<file path="src/rtl/bram_accessor_pkg.sv">
// Shared definitions for the bram_accessor read path: FSM state encoding and BRAM read latency.
// BRAM_READER_OUT_REG_EN selects a 2-cycle BRAM read latency (output register in use); default is 1.
package bram_accessor_pkg;

`ifdef BRAM_READER_OUT_REG_EN
   localparam int BRAM_RD_LAT = 2;
`else
   localparam int BRAM_RD_LAT = 1;
`endif

   localparam logic [1:0] IDLE  = 2'd0;
   localparam logic [1:0] ISSUE = 2'd1;
   localparam logic [1:0] DRAIN = 2'd2;
   localparam logic [1:0] DONE  = 2'd3;

   typedef enum logic [1:0] {
      ST_IDLE  = IDLE,
      ST_ISSUE = ISSUE,
      ST_DRAIN = DRAIN,
      ST_DONE  = DONE
   } state_e;

   function automatic int unsigned count_ones(input logic [BRAM_RD_LAT-1:0] v);
      int unsigned n;
      n = 0;
      for (int i = 0; i < BRAM_RD_LAT; i++) begin
         n = n + 32'(v[i]);
      end
      return n;
   endfunction

endpackage

</file>
<file path="src/rtl/bram_read_streamer_if.sv">
// BRAM read port plus valid/ready output stream of the read streamer.
// master = streamer side, slave = BRAM/downstream side.
interface bram_read_streamer_if #(
   parameter int AWIDTH = 12,
   parameter int DWIDTH = 32
);
   logic              bram_ce_o;
   logic [AWIDTH-1:0] bram_addr_o;
   logic [DWIDTH-1:0] bram_q_i;
   logic              m_valid_o;
   logic              m_ready_i;
   logic [DWIDTH-1:0] m_data_o;
   logic              m_last_o;

   modport master (
      output bram_ce_o,
      output bram_addr_o,
      input  bram_q_i,
      output m_valid_o,
      input  m_ready_i,
      output m_data_o,
      output m_last_o
   );

   modport slave (
      input  bram_ce_o,
      input  bram_addr_o,
      output bram_q_i,
      input  m_valid_o,
      output m_ready_i,
      input  m_data_o,
      input  m_last_o
   );
endinterface

</file>
<file path="src/rtl/stream_sync_fifo.sv">
// DEPTH x WIDTH synchronous FIFO; output is taken straight from the storage registers.
// No write-through: a word written this cycle becomes visible the next cycle.
module stream_sync_fifo #(
   parameter int DEPTH = 4,
   parameter int WIDTH = 33
) (
   input  logic                   clk,
   input  logic                   reset_n,
   input  logic                   wr_en_i,
   input  logic [WIDTH-1:0]       wr_data_i,
   input  logic                   rd_en_i,
   output logic [WIDTH-1:0]       rd_data_o,
   output logic [$clog2(DEPTH):0] count_o,
   output logic                   full_o,
   output logic                   empty_o
);
   localparam int AW = $clog2(DEPTH);

   logic [WIDTH-1:0] mem_q [DEPTH];
   logic [AW-1:0]    wr_ptr_q;
   logic [AW-1:0]    rd_ptr_q;
   logic [AW:0]      count_q;
   logic [AW:0]      count_d;
   logic             do_wr;
   logic             do_rd;

   assign full_o    = (count_q == (AW+1)'(DEPTH));
   assign empty_o   = (count_q == '0);
   assign count_o   = count_q;
   assign do_wr     = wr_en_i && !full_o;
   assign do_rd     = rd_en_i && !empty_o;
   assign rd_data_o = mem_q[rd_ptr_q];

   always_comb begin
      count_d = count_q;
      if (do_wr && !do_rd) begin
         count_d = count_q + 1'b1;
      end else if (!do_wr && do_rd) begin
         count_d = count_q - 1'b1;
      end
   end

   // Pointers wrap naturally because DEPTH is a power of two.
   always_ff @(posedge clk or negedge reset_n) begin
      if (!reset_n) begin
         wr_ptr_q <= '0;
         rd_ptr_q <= '0;
         count_q  <= '0;
      end else begin
         if (do_wr) wr_ptr_q <= wr_ptr_q + 1'b1;
         if (do_rd) rd_ptr_q <= rd_ptr_q + 1'b1;
         count_q <= count_d;
      end
   end

   always_ff @(posedge clk or negedge reset_n) begin
      if (!reset_n) begin
         for (int i = 0; i < DEPTH; i++) begin
            mem_q[i] <= '0;
         end
      end else if (do_wr) begin
         mem_q[wr_ptr_q] <= wr_data_i;
      end
   end

endmodule

</file>
<file path="src/rtl/bram_read_streamer.sv">
// Sequential BRAM reader: issues credit-limited reads and streams the data out with a last marker.
// BRAM_READER_OUT_REG_EN (via bram_accessor_pkg) lengthens the read delay line from 1 to 2 stages.
module bram_read_streamer
   import bram_accessor_pkg::*;
#(
   parameter int CNT_BIT    = 31,
   parameter int AWIDTH     = 12,
   parameter int DWIDTH     = 32,
   parameter int FIFO_DEPTH = 4
) (
   input  logic               clk,
   input  logic               reset_n,
   input  logic               start_i,
   input  logic [CNT_BIT-1:0] len_i,
   input  logic [AWIDTH-1:0]  base_addr_i,
   bram_read_streamer_if.master bus,
   output logic [CNT_BIT-1:0] cnt_o,
   output logic               busy_o,
   output logic               done_o
);
   state_e             state_q, state_d;
   logic [CNT_BIT-1:0] len_q, len_d;
   logic [CNT_BIT-1:0] cnt_q, cnt_d;
   logic [AWIDTH-1:0]  base_q, base_d;

   logic [BRAM_RD_LAT-1:0] vld_q;
   logic [BRAM_RD_LAT-1:0] last_q;

   logic [$clog2(FIFO_DEPTH):0] fifo_count;
   logic                        fifo_full;
   logic                        fifo_empty;
   logic [DWIDTH:0]             fifo_rd_data;

   logic credit_ok;
   logic issue;
   logic issue_last;
   logic beat;
   logic out_valid;

   // Credit counts words already queued plus reads still inside the BRAM pipe.
   assign credit_ok  = (32'(fifo_count) + count_ones(vld_q)) < 32'(FIFO_DEPTH);
   assign issue      = (state_q == ST_ISSUE) && credit_ok;
   assign issue_last = issue && (cnt_q == len_q - CNT_BIT'(1));
   assign out_valid  = !fifo_empty;
   assign beat       = out_valid && bus.m_ready_i;

   always_comb begin
      state_d = state_q;
      len_d   = len_q;
      base_d  = base_q;
      cnt_d   = cnt_q;
      unique case (state_q)
         ST_IDLE: begin
            if (start_i) begin
               len_d   = len_i;
               base_d  = base_addr_i;
               cnt_d   = '0;
               state_d = (len_i != '0) ? ST_ISSUE : ST_DONE;
            end
         end
         ST_ISSUE: begin
            if (issue) begin
               cnt_d = cnt_q + CNT_BIT'(1);
               if (issue_last) state_d = ST_DRAIN;
            end
         end
         ST_DRAIN: begin
            if (beat && fifo_rd_data[DWIDTH]) state_d = ST_DONE;
         end
         ST_DONE: begin
            state_d = ST_IDLE;
         end
         default: state_d = ST_IDLE;
      endcase
   end

   always_ff @(posedge clk or negedge reset_n) begin
      if (!reset_n) begin
         state_q <= ST_IDLE;
         len_q   <= '0;
         base_q  <= '0;
         cnt_q   <= '0;
      end else begin
         state_q <= state_d;
         len_q   <= len_d;
         base_q  <= base_d;
         cnt_q   <= cnt_d;
      end
   end

   // Delay line tracks each read through the BRAM so its data is captured on arrival.
   always_ff @(posedge clk or negedge reset_n) begin
      if (!reset_n) begin
         vld_q  <= '0;
         last_q <= '0;
      end else begin
         vld_q[0]  <= issue;
         last_q[0] <= issue_last;
         for (int k = 1; k < BRAM_RD_LAT; k++) begin
            vld_q[k]  <= vld_q[k-1];
            last_q[k] <= last_q[k-1];
         end
      end
   end

   stream_sync_fifo #(
      .DEPTH (FIFO_DEPTH),
      .WIDTH (DWIDTH + 1)
   ) u_fifo (
      .clk       (clk),
      .reset_n   (reset_n),
      .wr_en_i   (vld_q[BRAM_RD_LAT-1] && !fifo_full),
      .wr_data_i ({last_q[BRAM_RD_LAT-1], bus.bram_q_i}),
      .rd_en_i   (bus.m_ready_i),
      .rd_data_o (fifo_rd_data),
      .count_o   (fifo_count),
      .full_o    (fifo_full),
      .empty_o   (fifo_empty)
   );

   assign bus.bram_ce_o   = issue;
   assign bus.bram_addr_o = issue ? (base_q + AWIDTH'(cnt_q)) : '0;
   assign bus.m_valid_o   = out_valid;
   assign bus.m_data_o    = out_valid ? fifo_rd_data[DWIDTH-1:0] : '0;
   assign bus.m_last_o    = out_valid && fifo_rd_data[DWIDTH];

   assign cnt_o  = cnt_q;
   assign busy_o = (state_q != ST_IDLE);
   assign done_o = (state_q == ST_DONE);

endmodule

</file>
<file path="src/flat_wrapper.sv">
// flat-port wrapper written by rule: the top's interface ports become plain ports
module bram_read_streamer_flat import bram_accessor_pkg::*;
#(
   parameter int CNT_BIT    = 31,
   parameter int AWIDTH     = 12,
   parameter int DWIDTH     = 32,
   parameter int FIFO_DEPTH = 4
)
  (clk, reset_n, start_i, len_i, base_addr_i, cnt_o, busy_o, done_o, bus_bram_ce_o, bus_bram_addr_o, bus_bram_q_i, bus_m_valid_o, bus_m_ready_i, bus_m_data_o, bus_m_last_o);
  bram_read_streamer_if #(.AWIDTH(AWIDTH), .DWIDTH(DWIDTH)) bus_i ();
  input  logic clk;
  input  logic reset_n;
  input  logic start_i;
  input  logic [CNT_BIT-1:0] len_i;
  input  logic [AWIDTH-1:0] base_addr_i;
  output logic [CNT_BIT-1:0] cnt_o;
  output logic busy_o;
  output logic done_o;
  output wire logic [$bits(bus_i.bram_ce_o)-1:0] bus_bram_ce_o;
  output wire logic [$bits(bus_i.bram_addr_o)-1:0] bus_bram_addr_o;
  input wire logic [$bits(bus_i.bram_q_i)-1:0] bus_bram_q_i;
  output wire logic [$bits(bus_i.m_valid_o)-1:0] bus_m_valid_o;
  input wire logic [$bits(bus_i.m_ready_i)-1:0] bus_m_ready_i;
  output wire logic [$bits(bus_i.m_data_o)-1:0] bus_m_data_o;
  output wire logic [$bits(bus_i.m_last_o)-1:0] bus_m_last_o;
  assign bus_bram_ce_o = bus_i.bram_ce_o;
  assign bus_bram_addr_o = bus_i.bram_addr_o;
  assign bus_i.bram_q_i = bus_bram_q_i;
  assign bus_m_valid_o = bus_i.m_valid_o;
  assign bus_i.m_ready_i = bus_m_ready_i;
  assign bus_m_data_o = bus_i.m_data_o;
  assign bus_m_last_o = bus_i.m_last_o;
  bram_read_streamer #(.CNT_BIT(CNT_BIT), .AWIDTH(AWIDTH), .DWIDTH(DWIDTH), .FIFO_DEPTH(FIFO_DEPTH)) u_core (.clk(clk), .reset_n(reset_n), .start_i(start_i), .len_i(len_i), .base_addr_i(base_addr_i), .bus(bus_i), .cnt_o(cnt_o), .busy_o(busy_o), .done_o(done_o));
endmodule
</file>
<file path="config.mk">
export PLATFORM = asap7
export DESIGN_NAME = bram_read_streamer_flat
export DESIGN_NICKNAME = d
export VERILOG_FILES = /design/src/rtl/bram_accessor_pkg.sv /design/src/rtl/bram_read_streamer_if.sv /design/src/rtl/stream_sync_fifo.sv /design/src/rtl/bram_read_streamer.sv /design/src/flat_wrapper.sv
export SDC_FILE = /design/constraint.sdc
export NUM_CORES = 1
export LEC_CHECK = 0
export ABC_CLOCK_PERIOD_IN_PS = 637
export CELL_PAD_IN_SITES_DETAIL_PLACEMENT = 0
export CELL_PAD_IN_SITES_GLOBAL_PLACEMENT = 2
export CORE_ASPECT_RATIO = 0.6
export CORE_MARGIN = 1
export CORE_UTILIZATION = 46
export CORNER = BC
export DETAILED_ROUTE_END_ITERATION = 7
export DONT_BUFFER_PORTS = 1
export PLACE_DENSITY = 0.87
export SLEW_MARGIN = 0
export SYNTH_ARGS = -nofsm -noshare
export SYNTH_HDL_FRONTEND = slang
export SYNTH_SLANG_ARGS = --single-unit
export TNS_END_PERCENT = 50
</file>
<file path="constraint.sdc">
# times in ps, capacitances in fF
create_clock -name clk -period 637 [get_ports clk]
set_input_delay 63.7 -clock clk [delete_from_list [all_inputs] [get_ports clk]]
set_output_delay 63.7 -clock clk [all_outputs]
set_load 10 [all_outputs]
</file>
* After elaboration in Yosys (flattened, before gate mapping)
Cells that the tools add are included.
** Storage, ports and cells
- Output and inout bits :: 80
- Register bits :: 217
** Operators by class
- Eq/ne operators :: 9
- Multiplexer cells :: 19
- Reduce and logical (&&, ||, !) cells :: 23
- Magnitude comparators :: 4
- Add/subtract/negate cells :: 8
- Bitwise operators :: 2
** Operator list (count)
- 132-bit bitwise mux :: 1
- 33-bit two-way mux :: 3
- 33-bit binary-select mux with 2-bit select :: 1
- 33-bit demux with 2-bit select :: 1
- 31-bit two-way mux :: 2
- 31-bit one-hot mux with 2 select lines :: 1
- 32-bit by 3-bit < comparator with 1-bit output, second input constant :: 1
- 32-bit two-way mux :: 1
- 31-bit by 1-bit adder with 31-bit output, second input constant :: 1
- 31-bit equality test :: 1
- 31-bit nonzero test :: 1
- 31-bit by 1-bit subtractor with 31-bit output, second input constant :: 1
- 12-bit adder :: 1
- 12-bit two-way mux :: 1
- 1-bit logical AND :: 10
- 2-bit two-way mux :: 5
- 2-bit one-hot mux with 4 select lines :: 1
- 3-bit greater-or-equal comparator, second input constant :: 2
- 3-bit two-way mux :: 2
- 2-bit by 1-bit inequality test with 1-bit output, second input constant :: 3
- 2-bit inverter with 3-bit output :: 2
- 2-bit nonzero test :: 3
- 2-bit by 1-bit adder with 2-bit output, second input constant :: 2
- 3-bit by 1-bit adder with 4-bit output :: 1
- other kinds (13) :: 17

* Depth between registers and ports, before layout
Gate-level depths: netlist (run 1).
- Depth in word-level cells :: 8
- Mapped depth :: 14

* By module
Synthesis (run 1) repeated with hierarchy kept, for this count alone.
** Second synthesis, totals
- Cell total of the unflattened synthesis :: 1337
- Area total of the unflattened synthesis :: 187.732 um^2
** By module, submodules not included
- stream_sync_fifo :: seq. area each 52.692 um^2, area an instance 104.553 um^2, cells each 732, instances 1
- bram_read_streamer :: seq. area each 29.568 um^2, area an instance 83.179 um^2, cells each 605, instances 1

* Least setup slack after synthesis (run 1)
No wires, ideal clock.
- Path type :: register to output
- From :: register u_core.cnt_q[0], in the netlist u_core.cnt_o[0]
- To :: output bus_bram_addr_o[11]
- Arrival :: 335.6 ps
- Cell stages (with the launch flop) :: 15
- Path buffers :: 1
- Setup slack :: 237.7 ps
- Required time :: 573.3 ps
- Cell sequence :: DFFASRHQNx1 > BUFx2 > OR2x2 > FAx1 > INVx1 > FAx1 > INVx1 > MAJx2 > AO221x1 > OA211x2 > MAJx2 > MAJx2 > MAJx2 > AO21x1 > AO32x1
** Between the ends
- Longest elaborated chain between the ends :: 2
** RTL lines
- start: declaration :: line bram_read_streamer.sv:23 : logic [CNT_BIT-1:0] cnt_q, cnt_d;
- start signal: assignment :: line bram_read_streamer.sv:87 : cnt_q <= cnt_d;
- 12-bit adder :: line bram_read_streamer.sv:122 : assign bus.bram_addr_o = issue ? (base_q + AWIDTH'(cnt_q)) : '0;
- 12-bit two-way mux :: line bram_read_streamer.sv:122
- end: declaration :: line flat_wrapper.sv:20 : output wire logic [$bits(bus_i.bram_addr_o)-1:0] bus_bram_addr_o;
No other way between the ends.

* Final worst setup path (run 1)
Same ends and word-level chain as after synthesis.

==> out/qor.csv, run 1 <==
stage,metric,value,unit
timing,RSZ-0062 raised after global routing,false,
timing,Final period util,0.7607,
floorplan,Die H,17.25,um
routing,drt drc,0,
pwr,static leakage,96.71,nW
job,max-cap violations,0,
routing,1st-iter DRT viols,309,
timing,Hold WS,3.642,ps
routing,routed vias,12299,
setup_path,CP max FO,9,
timing,worst slew pin tran,272.0,ps
grt,number of global-route vias before repair,10484,
logic_synthesis,"Seq/Total Area, Yosys",0.4613,
floorplan,initial core utilization,0.4647,
logic_synthesis,synthesized cell area,178.3,sq um
grt,first-pass GRT wire length,5990,um
cells_and_area,fin cells,1650,
placed_design,pre-CTS WS,220.9,ps
cells_and_area,final net count,1585,
logic_synthesis,Synth area leaders,"DFFASRHQNx1 (46%), AO21x1 (9.6%), NOR2x1 (6.8%)",
routing,post-route ant nets,0,
grt,total track usage,0.09822,
pwr,P per Cell Area,15620,nW/um^2
setup_path,flop-to-flop setup slack,245,ps
logic_synthesis,"area leader, netlist",DFFASRHQNx1,
cells_and_area,"Area growth, synth to finish",10.87,%
clock_tree,Worst-path clk slew,14,ps
cells_and_area,Filler cells,2049,
logic_synthesis,warnings from Yosys,1,
logic_synthesis,Synth Flop Type,DFFASRHQNx1,
timing,Period minus WS final,484.5,ps
timing,maximum clock rate,2064,MHz
placed_design,Detailed Place HPWL,2541,um
routing,vias per cell,7.454,
pwr,total power,0.003089,W
timing,setup violators final,0,
logic_synthesis,Post-synth ARST share,1.000,
timing,Clock Skew,5.828,ps
floorplan,Die X,27.42,um
timing,Max Slew Vio Count,0,
placed_design,# placed instances,1548,
setup_path,nature of the critical path startpoint,flip-flop,
clock_tree,clk root buf,BUFx8,
grt,largest net degree at the start of global routing,113,
placed_design,IO Port Bufs,0,
timing,Final Hold Vio Count,0,
setup_path,"Data arrival, critical path",421,ps
clock_tree,Max clock buf depth,3,
setup_path,Crit. End Element,output pin,
routing,Post-Route WL,3983,um
timing,Fin Setup TNS,0,ps
worst_hold_path,Hold WC Path Type,in -> reg,
clock_tree,CTS tree,built,
clock_tree,H-Tree Depth,1,
floorplan,Core Region,383.7,sq um
cells_and_area,share of cells above drive strength 1,0.2631,
logic_synthesis,Cells after Synth,1264,
setup_path,Crit Path Class,reg -> out,
logic_synthesis,mean post-synth cell area,0.1411,sq um
clock_tree,CTS buffer count,13,
clock_tree,clk sink count,217,
floorplan,Rows,56,
logic_synthesis,Synth Register Bits,217,
run_status,status,"complete, no violations",
placed_design,RePlAce Congestion,0.5652,
grt,Overflow after GRT,0,
logic_synthesis,synth unique cells,35,
floorplan,IO Count,159,
clock_tree,worst skew pair latency,63,ps
pwr,Worst IR Drop VDD,0.004726,V
routing,TritonRoute pass-1 iters,4,
cells_and_area,Antenna Cells,0,
timing,Max-slew headroom,0.1501,
setup_path,Worst EP required,573,ps
timing,final setup margin,152.5,ps
routing,WL/cell,2.414,um
floorplan,full die area,473.0,sq um
logic_synthesis,top cell type's share of synthesized area,0.4613,
## where the power goes
group / internal, W / switching, W
combinational: 0.000761 / 0.000939
clock: 0.000199 / 0.000183
sequential: 0.000775 / 0.000232
total: 0.00173 / 0.00135
## metal layers
layer	wire length, um	vias to the layer above	GRT usage
M7	0	-	0
M6	0	0	0
M5	136	0	0.01965
M4	390	144	0.02948
M3	1683	760	0.1715
M2	1772	6947	0.2660
M1	-	4448	-
## worst paths after layout
check | from | to | cells past startpoint
max | u_core.cnt_o[0] | bus_bram_addr_o[11] | 13
min | bus_bram_q_i[28] | u_core.u_fifo.mem_q[28] | 1
max reg2reg | u_core.cnt_o[6] | u_core.cnt_o[30] | 9
min reg2reg | u_core.u_fifo.mem_q[131] | u_core.u_fifo.mem_q[131] | 2
max in group asynchronous | reset_n | u_core.len_q[15] | 1
min in group asynchronous | reset_n | u_core.u_fifo.mem_q[51] | 1
## what timing repair did
item                      in CTS  in global routing
setup buffers                  0                  0
hold endpoints to repair     245                  6
hold buffers                  74                  7
## logic make-up after synthesis
| logic type | Yosys count | synth area share |
|---|---|---|
| XOR/XNOR | 75 | 0.06753 |
| other | 1 | 0.0002453 |
| flip-flops | 217 | 0.4613 |
| AO/OA/AOI/OAI | 331 | 0.1830 |
| buffers and inverters | 206 | 0.06385 |
| adder cells (fa/ha/maj) | 13 | 0.01079 |
| AND/OR/NAND/NOR | 421 | 0.2133 |
## state kept, by name, summed over array words and instances, names as in the netlist
register                count
u_core.last_q               1
u_core.u_fifo.count_o       3
u_core.base_q              12
u_core.state_q              2
u_core.u_fifo.rd_ptr_q      2
u_core.cnt_o               31
u_core.vld_q                1
u_core.u_fifo.wr_ptr_q      2
u_core.len_q               31
u_core.u_fifo.mem_q       132
## synth_stat cells (2+ instances only)
| library cell | n |
|---|---|
| AND5x1 | 9 |
| MAJx2 | 10 |
| BUFx3 | 2 |
| NAND2x1 | 88 |
| FAx1 | 3 |
| AOI21x1 | 3 |
| DFFASRHQNx1 | 217 |
| AO221x1 | 2 |
| OR4x1 | 13 |
| XNOR2x2 | 50 |
| BUFx2 | 76 |
| AND4x1 | 18 |
| NOR2x1 | 139 |
| AND3x1 | 37 |
| AO32x1 | 2 |
| OA211x2 | 72 |
| INVx1 | 127 |
| NOR3x1 | 2 |
| XOR2x2 | 24 |
| OR2x2 | 11 |
| OR3x1 | 20 |
| OR5x1 | 9 |
| OA21x2 | 44 |
| OAI21x1 | 8 |
| AOI211x1 | 2 |
| AO21x1 | 195 |
| AND2x2 | 73 |
## layout by cell type, fill, tap and decap left out, types with 8 or more instances in the layout
| cell type | n |
|---|---|
| DFFASRHQNx1 | 217 |
| TIEHIx1 | 217 |
| AO21x1 | 195 |
| NOR2x1 | 139 |
| INVx1 | 127 |
| NAND2x1 | 88 |
| BUFx2 | 83 |
| AND2x2 | 73 |
| OA211x2 | 72 |
| XNOR2x2 | 50 |
| OA21x2 | 44 |
| AND3x1 | 34 |
| XOR2x2 | 24 |
| OR3x1 | 20 |
| AND4x1 | 18 |
| OR4x1 | 13 |
| OR2x2 | 11 |
| MAJx2 | 10 |
| BUFx16f | 10 |
| AND5x1 | 9 |
| OR5x1 | 9 |
| OAI21x1 | 8 |
## stage by stage
stage / area, sq um / util
after floorplan: 187.8 / -
after global placement: 186.7 / 0.4865
after detailed placement: 186.7 / 0.4865
after CTS: 197.2 / 0.5139
after global routing: 197.7 / 0.5152
final: 197.7 / 0.5152
## critical path, cell delays in order (launching register included)
cell         delay, ps
DFFASRHQNx1         63
OR2x2               25
FAx1                16
INVx1               13
FAx1                26
INVx1               12
MAJx2               23
AO221x1             21
OA211x2             28
MAJx2               21
MAJx2               22
MAJx2               23
AO21x1              16
AO32x1              45
## layout make-up
class                           instances  area (sq um)  share of cell area
Multi-Input combinational cell        840         84.68              0.4283
Sequential cell                       217         82.26              0.4160
Tie cell                              217         9.492             0.04801
Timing Repair Buffer                   87         6.590             0.03333
Inverter                              127         5.555             0.02810
Clock buffer                           19         4.534             0.02293
Tap cell                              141         4.112             0.02079
Clock inverter                          2        0.4957            0.002507
(Power assumes the default switching activity.)
==> run 2, diff against run 1 <==
--- a/config.mk
+++ b/config.mk
@@ -5,16 +5,16 @@
 export SDC_FILE = /design/constraint.sdc
 export NUM_CORES = 1
 export LEC_CHECK = 0
-export ABC_CLOCK_PERIOD_IN_PS = 637
+export ABC_CLOCK_PERIOD_IN_PS = 410
 export CELL_PAD_IN_SITES_DETAIL_PLACEMENT = 0
 export CELL_PAD_IN_SITES_GLOBAL_PLACEMENT = 2
 export CORE_ASPECT_RATIO = 0.6
 export CORE_MARGIN = 1
-export CORE_UTILIZATION = 46
+export CORE_UTILIZATION = 39
 export CORNER = BC
 export DETAILED_ROUTE_END_ITERATION = 7
 export DONT_BUFFER_PORTS = 1
-export PLACE_DENSITY = 0.87
+export PLACE_DENSITY = 0.79
 export SLEW_MARGIN = 0
 export SYNTH_ARGS = -nofsm -noshare
 export SYNTH_HDL_FRONTEND = slang
==> constraint.sdc (replaced) <==
# times in ps, capacitances in fF
create_clock -name clk -period 410 [get_ports clk]
set_input_delay 41 -clock clk [delete_from_list [all_inputs] [get_ports clk]]
set_output_delay 41 -clock clk [all_outputs]
set_load 10 [all_outputs]
==> out/qor.csv, run 2 (same netlist as run 1, synthesis figures left out) <==
stage,metric,value,unit,change
routing,M4 routed WL,384,um,-1.5%
setup_path,"Data arrival, critical path",387,ps,-34 ps
setup_path,CP dominant cell by count,MAJx2,,
setup_path,stages on the worst setup path,14,,+1
setup_path,reg2reg start,u_core.cnt_o[7],,
cells_and_area,"Area growth, synth to finish",17.91,%,
timing,Max-slew headroom,0.2006,,+0.05056
setup_path,CP Launch Point,u_core.cnt_o[0],,
placed_design,pre-CTS WS,35.25,ps,-185.6 ps
worst_hold_path,Hold WC Path Type,in -> reg,,
routing,vias per cell,7.144,,-4.2%
grt,Overflow after GRT,0,,unchanged
floorplan,Die X,29.61,um,+8.0%
setup_path,R2R cell count,9,,unchanged
pwr,switching part of the total,0.4345,,-0.003893
timing,Hold WS,4.941,ps,+1.299 ps
timing,RSZ-0062 raised after global routing,true,,
grt,largest net degree at the start of global routing,218,,+93%
run_status,status,"complete, but fails checks",,
grt,first-pass GRT wire length,6403,um,+6.9%
setup_path,crit-path cells,OR2x2 -> FAx1 -> INVx1 -> FAx1 -> INVx1 -> MAJx2 -> AO221x1 -> OA211x2 -> MAJx2 -> MAJx2 -> MAJx2 -> AO21x1 -> AO32x1 -> BUFx6f,,
timing,Period minus WS final,428.1,ps,
timing,Final Hold Vio Count,0,,unchanged
grt,total track usage,0.09123,,-0.006989
setup_path,worst path bufs/invs,3,,+1
placed_design,placed cell area,188.9,sq um,+1.2%
clock_tree,Max clock buf depth,3,,unchanged
clock_tree,clk root buf,BUFx8,,
floorplan,full die area,549.6,sq um,+16%
worst_hold_path,Hold Crit Start,len_i[5],,
pwr,combinational share of power,0.578,,+0.028
timing,worst slew pin tran,255.8,ps,-16.18 ps
cells_and_area,share of cells above drive strength 1,0.3321,,+0.06904
routing,1st-iter DRT viols,288,,-6.8%
setup_path,R2R Path End,u_core.cnt_o[30],,
clock_tree,H-Tree Depth,1,,unchanged
clock_tree,CTS tree,built,,
cells_and_area,Filler cells,2401,,+17%
setup_path,crit-path max cell delay,42,ps,-21 ps
placed_design,RePlAce Congestion,0.5450,,-3.6%
routing,wire length on M3,1832,um,+8.9%
timing,Clock Skew,5.859,ps,+0.03094 ps
cells_and_area,Antenna Cells,0,,unchanged
setup_path,flop-to-flop setup slack,32,ps,-213 ps
floorplan,Rows,61,,+8.9%
routing,TritonRoute pass-1 iters,4,,unchanged
placed_design,IO Port Bufs,0,,unchanged
run_status,violated checks,negative setup slack,,
setup_path,Worst path slowest cell,DFFASRHQNx1,,
setup_path,Worst path top cell family by delay,adder cells,,
timing,final setup margin,-18.11,ps,-170.6 ps
clock_tree,clk sink count,217,,unchanged
floorplan,Core Region,453.6,sq um,+18%
setup_path,CP max FO,2,,-7
routing,WL/cell,2.325,um,-3.7%
routing,routed vias,12988,,+5.6%
pwr,Worst IR Drop VDD,0.007813,V,+65%
pwr,P per Cell Area,23800,nW/um^2,+52%
setup_path,Crit Path Class,reg -> out,,
job,max-cap violations,0,,unchanged
timing,Max Slew Vio Count,0,,unchanged
timing,Fin Setup TNS,-28.44,ps,-28.44 ps
worst_hold_path,hold path depth,3,,+2
timing,maximum clock rate,2336,MHz,
floorplan,Die H,18.56,um,+7.6%
pwr,Pint,0.002831,W,+63%
worst_hold_path,Hold Path Sink,u_core.len_q[5],,
cells_and_area,most frequent cells in the layout,"DFFASRHQNx1 (217), TIEHIx1 (217), BUFx2 (215)",,
cells_and_area,max reg flops,132,,unchanged
pwr,static leakage,105.7,nW,+9.3%
routing,WL M2,1861,um,+5.0%
clock_tree,Worst-path clk slew,14,ps,about the same
pwr,sequential power share,0.303,,-0.023
pwr,clock power share,0.118,,-0.006
cells_and_area,design area,210.3,sq um,+6.3%
cells_and_area,final net count,1742,,+9.9%
cells_and_area,Top reg by flops,u_core.u_fifo.mem_q,,
timing,Final period util,1.044,,
pwr,total power,0.005005,W,+62%
floorplan,IO Count,159,,unchanged
grt,number of global-route vias before repair,11486,,+9.6%
setup_path,Crit. End Element,output pin,,
setup_path,nature of the critical path startpoint,flip-flop,,
routing,drt drc,0,,unchanged
clock_tree,CTS buffer count,13,,unchanged
clock_tree,worst skew pair latency,62,ps,about the same
routing,post-route ant nets,0,,unchanged
setup_path,Worst EP required,369,ps,-204 ps
routing,Post-Route WL,4227,um,+6.1%
pwr,Sw Pwr,0.002175,W,+61%
timing,setup violators final,2,,+2
placed_design,Detailed Place HPWL,2700,um,+6.3%
floorplan,initial core utilization,0.3932,,-0.07155
==> run 2: changes by cell type in the layout (fill, tap and decap cells not counted), moves of 2 or more <==
cell	previous run	this run
BUFx16f	10	12
BUFx2	83	215
INVx3	0	2
BUFx6f	1	5
BUFx3	5	21
==> run 2: worst max path at each step <==
stage | end | slack [ps]
6_report | bus_bram_addr_o[11] | -18
5_1_grt | bus_bram_addr_o[11] | -35
3_3_place_gp | bus_bram_addr_o[10] | 37
4_1_cts | bus_bram_addr_o[11] | -25
2_1_floorplan | bus_bram_addr_o[11] | 33
3_5_place_dp | bus_bram_addr_o[10] | 35
==> run 2: routing by layer <==
| layer | track usage | part of all wire | vias up |
|---|---|---|---|
| M1 | - | - | 4762 |
| M2 | 0.2480 | 0.44 | 7318 |
| M3 | 0.1626 | 0.43 | 763 |
| M4 | 0.02207 | 0.091 | 145 |
| M5 | 0.01861 | 0.035 | 0 |
| M6 | 0 | 0 | 0 |
| M7 | 0 | 0 | - |
==> run 2: stage by stage <==
| stage | utilization | std cells |
|---|---|---|
| 2_1_floorplan | - | 1480 |
| 3_3_place_gp | 0.4165 | 1579 |
| 3_5_place_dp | 0.4165 | 1579 |
| 4_1_cts | 0.4611 | 1810 |
| 5_1_grt | 0.4636 | 1818 |
| 6_report | 0.4636 | 1818 |
==> run 2: repair_timing <==
action	4_1_cts	5_1_grt
setup buffers	1	0
hold buffers	210	6
endpoints found under the setup margin	3	3
pin swaps	3	4
endpoints found under the hold margin	391	50
==> run 2: worst register-to-register path, stage by stage, from the launching register on <==
cell and delay [ps]:
DFFASRHQNx1 59, OR4x1 35, OR5x1 40, OR5x1 50, OR3x1 34, OR4x1 32, OR4x1 34, OR5x1 47
OAI21x1 13, AND3x2 21
==> run 2: area by class of cell <==
class	instances	area, sq um	share of cell area
clock buffers	16	4.374	0.02080
well taps	153	4.461	0.02122
flip-flops and latches	217	82.26	0.3912
repair buffers	244	19.06	0.09063
multi-input cells	840	84.74	0.4030
tie cells	217	9.492	0.04514
clock inverters	4	0.3353	0.001595
inverters	127	5.555	0.02642
==> run 2: power groups by stage <==
stage | logic [W] | clock network, W | registers (W)
detailed placement | 0.00267 | 0 | 0.00154
finish | 0.00289 | 0.000593 | 0.00152
global route | 0.00301 | 0.000625 | 0.00154
global placement | 0.00266 | 0 | 0.00153
CTS | 0.00288 | 0.000605 | 0.00152
floorplan | 0.00248 | 0 | 0.00149
==> run 3, diff against run 2 <==
==> constraint.sdc (replaced) <==
# times in ps, capacitances in fF
create_clock -name clk -period 410 [get_ports clk]
set_input_delay 41 -clock clk [delete_from_list [all_inputs] [get_ports clk]]
set_output_delay 41 -clock clk [all_outputs]
set_load 0.5 [all_outputs]
==> out/qor.csv, run 3 (same netlist as run 1, synthesis figures left out) <==
stage,metric,value,unit,change
pwr,Worst IR Drop VDD,0.006515,V,-17%
clock_tree,clk sink count,217,,unchanged
routing,TritonRoute pass-1 iters,4,,unchanged
timing,Max-slew headroom,0.2807,,+0.08011
placed_design,# placed instances,1574,,-0.32%
pwr,P per Cell Area,21110,nW/um^2,-11%
setup_path,nature of the critical path startpoint,flip-flop,,
clock_tree,clk root buf,BUFx8,,
routing,WL/cell,2.283,um,-1.8%
floorplan,Rows,61,,unchanged
timing,RSZ-0062 raised after global routing,true,,
timing,Clock Skew,6.990,ps,+1.131 ps
timing,final setup margin,-0.9736,ps,+17.13 ps
routing,M4 routed WL,395,um,+2.9%
setup_path,crit-path max cell delay,44,ps,+2 ps
setup_path,CP dominant cell by count,MAJx2,,
setup_path,Crit Path Class,reg -> out,,
grt,Overflow after GRT,0,,unchanged
setup_path,Crit. End Element,output pin,,
placed_design,Detailed Place HPWL,2700,um,unchanged
pwr,switching part of the total,0.3674,,-0.06703
cells_and_area,"commonest non-fill, non-tap cell in the layout",BUFx2,,
routing,post-route ant nets,0,,unchanged
pwr,Pint,0.002811,W,-0.68%
routing,1st-iter DRT viols,261,,-9.4%
clock_tree,H-Tree Depth,1,,unchanged
floorplan,initial core utilization,0.3932,,unchanged
run_status,violated checks,negative setup slack,,
routing,drt drc,0,,unchanged
worst_hold_path,hold path depth,3,,unchanged
setup_path,Worst EP required,369,ps,about the same
cells_and_area,"Area growth, synth to finish",18.07,%,
floorplan,IO Count,159,,unchanged
grt,largest net degree at the start of global routing,218,,unchanged
cells_and_area,share of cells above drive strength 1,0.3337,,+0.001601
floorplan,Core Region,453.6,sq um,unchanged
cells_and_area,Filler cells,2338,,-2.6%
pwr,sequential power share,0.342,,+0.039
placed_design,RePlAce Congestion,0.5572,,+2.2%
placed_design,IO Port Bufs,0,,unchanged
grt,total track usage,0.08950,,-0.001732
worst_hold_path,Hold WC Path Type,in -> reg,,
cells_and_area,fin cells,1822,,+0.22%
cells_and_area,design area,210.6,sq um,+0.13%
routing,vias per cell,7.107,,-0.52%
job,max-cap violations,0,,unchanged
pwr,clock power share,0.136,,+0.018
routing,Post-Route WL,4160,um,-1.6%
timing,setup violators final,2,,unchanged
routing,WL M2,1835,um,-1.4%
setup_path,flop-to-flop setup slack,34,ps,+2 ps
routing,routed vias,12949,,-0.30%
cells_and_area,max reg flops,132,,unchanged
timing,maximum clock rate,2433,MHz,+4.2%
cells_and_area,most frequent cells in the layout,"BUFx2 (220), DFFASRHQNx1 (217), TIEHIx1 (217)",,
clock_tree,Max clock buf depth,3,,unchanged
clock_tree,CTS buffer count,13,,unchanged
grt,first-pass GRT wire length,6293,um,-1.7%
setup_path,Worst path slowest cell,DFFASRHQNx1,,
cells_and_area,final net count,1745,,+0.17%
run_status,status,"complete, but fails checks",,
setup_path,crit-path cells,OR2x2 -> FAx1 -> INVx1 -> FAx1 -> INVx1 -> MAJx2 -> AO221x1 -> OA211x2 -> MAJx2 -> MAJx2 -> MAJx2 -> AO21x1 -> AO32x1,,
clock_tree,CTS tree,built,,
timing,worst slew pin tran,230.2,ps,-25.63 ps
setup_path,"Data arrival, critical path",370,ps,-17 ps
timing,Final Hold Vio Count,0,,unchanged
pwr,combinational share of power,0.522,,-0.056
placed_design,placed cell area,188.5,sq um,-0.23%
setup_path,R2R cell count,9,,unchanged
floorplan,full die area,549.6,sq um,unchanged
timing,Period minus WS final,411.0,ps,-17.13 ps
pwr,Sw Pwr,0.001633,W,-25%
floorplan,Die H,18.56,um,unchanged
cells_and_area,Antenna Cells,0,,unchanged
setup_path,CP max FO,2,,unchanged
clock_tree,Worst-path clk slew,16,ps,+2 ps
routing,wire length on M3,1781,um,-2.8%
pwr,static leakage,106.0,nW,+0.26%
clock_tree,worst skew pair latency,65,ps,+3 ps
cells_and_area,Top reg by flops,u_core.u_fifo.mem_q,,
floorplan,Die X,29.61,um,unchanged
timing,Max Slew Vio Count,0,,unchanged
timing,Final period util,1.002,,-0.04179
grt,number of global-route vias before repair,11440,,-0.40%
[run 3: cell types whose count changed in the layout (fill, tap and decap cells not counted)]
| cell | delta |
|---|---|
| AND2x4 | -1 |
| BUFx2 | +5 |
| INVx8 | +1 |
| BUFx3 | -1 |
| INVx4 | -1 |
| AND2x2 | +1 |
[run 3: cell type report]
type / instances / area [sq um] / share of cell area
flip-flops and latches: 217 / 82.26 / 0.3907
multi-input cells: 840 / 84.68 / 0.4022
clock buffers: 17 / 4.447 / 0.02112
inverters: 127 / 5.555 / 0.02638
clock inverters: 4 / 0.3937 / 0.001870
well taps: 153 / 4.461 / 0.02119
tie cells: 217 / 9.492 / 0.04508
repair buffers: 247 / 19.26 / 0.09148
[run 3: power groups by stage]
stage	Sequential (W)	Combinational, W	Clock, W
after floorplan	0.00149	0.00192	0
after global placement	0.00154	0.00208	0
after detailed placement	0.00154	0.00209	0
after CTS	0.00152	0.00231	0.000612
after global routing	0.00154	0.00243	0.000634
final	0.00152	0.00232	0.000604
[run 3: metrics by stage]
step	total power, W	worst slack [ps]	util	hold WS [ps]	TNS, ps
finish	0.004445	-0.9736	0.4642	1.572	-1.628
global route	0.004607	-16.78	0.4642	0.1163	-32.83
CTS	0.004450	-2.869	0.4621	0.03655	-5.076
detailed placement	0.003634	39.44	0.4156	32.04	0
global placement	0.003625	43.29	0.4156	32.11	0
floorplan	0.003413	49.96	-	24.10	0
[run 3: what timing repair did]
action,in CTS,in global routing
setup buffers,5,0
pin swaps,6,1
hold buffers,216,4
hold endpoints to repair,391,59
setup endpoints to repair,2,2
[run 3: routing by layer]
| metal | global-route usage | part of all wire | vias to the layer above |
|---|---|---|---|
| M5 | 0.01816 | 0.035 | 0 |
| M7 | 0 | 0 | - |
| M1 | - | - | 4768 |
| M6 | 0 | 0 | 0 |
| M4 | 0.02433 | 0.095 | 151 |
| M2 | 0.2417 | 0.44 | 7293 |
| M3 | 0.1588 | 0.43 | 737 |
[run 3: worst max-delay path: cells and delay by family, from the launching register on]
kind | cells | cell delay [ps]
flops | 1 | 44
fa+ha+maj | 6 | 132
simple gates | 1 | 21
compound gates | 4 | 86
buf+inv | 2 | 22
[run 3: final timing paths]
path                                    startpoint                 endpoint
min reg2reg                u_core.u_fifo.mem_q[10]  u_core.u_fifo.mem_q[10]
min                                       len_i[5]          u_core.len_q[5]
max reg2reg                        u_core.cnt_o[7]         u_core.cnt_o[30]
max                               u_core.base_q[0]      bus_bram_addr_o[11]
max in group asynchronous                  reset_n  u_core.u_fifo.mem_q[69]
min in group asynchronous                  reset_n  u_core.u_fifo.mem_q[93]
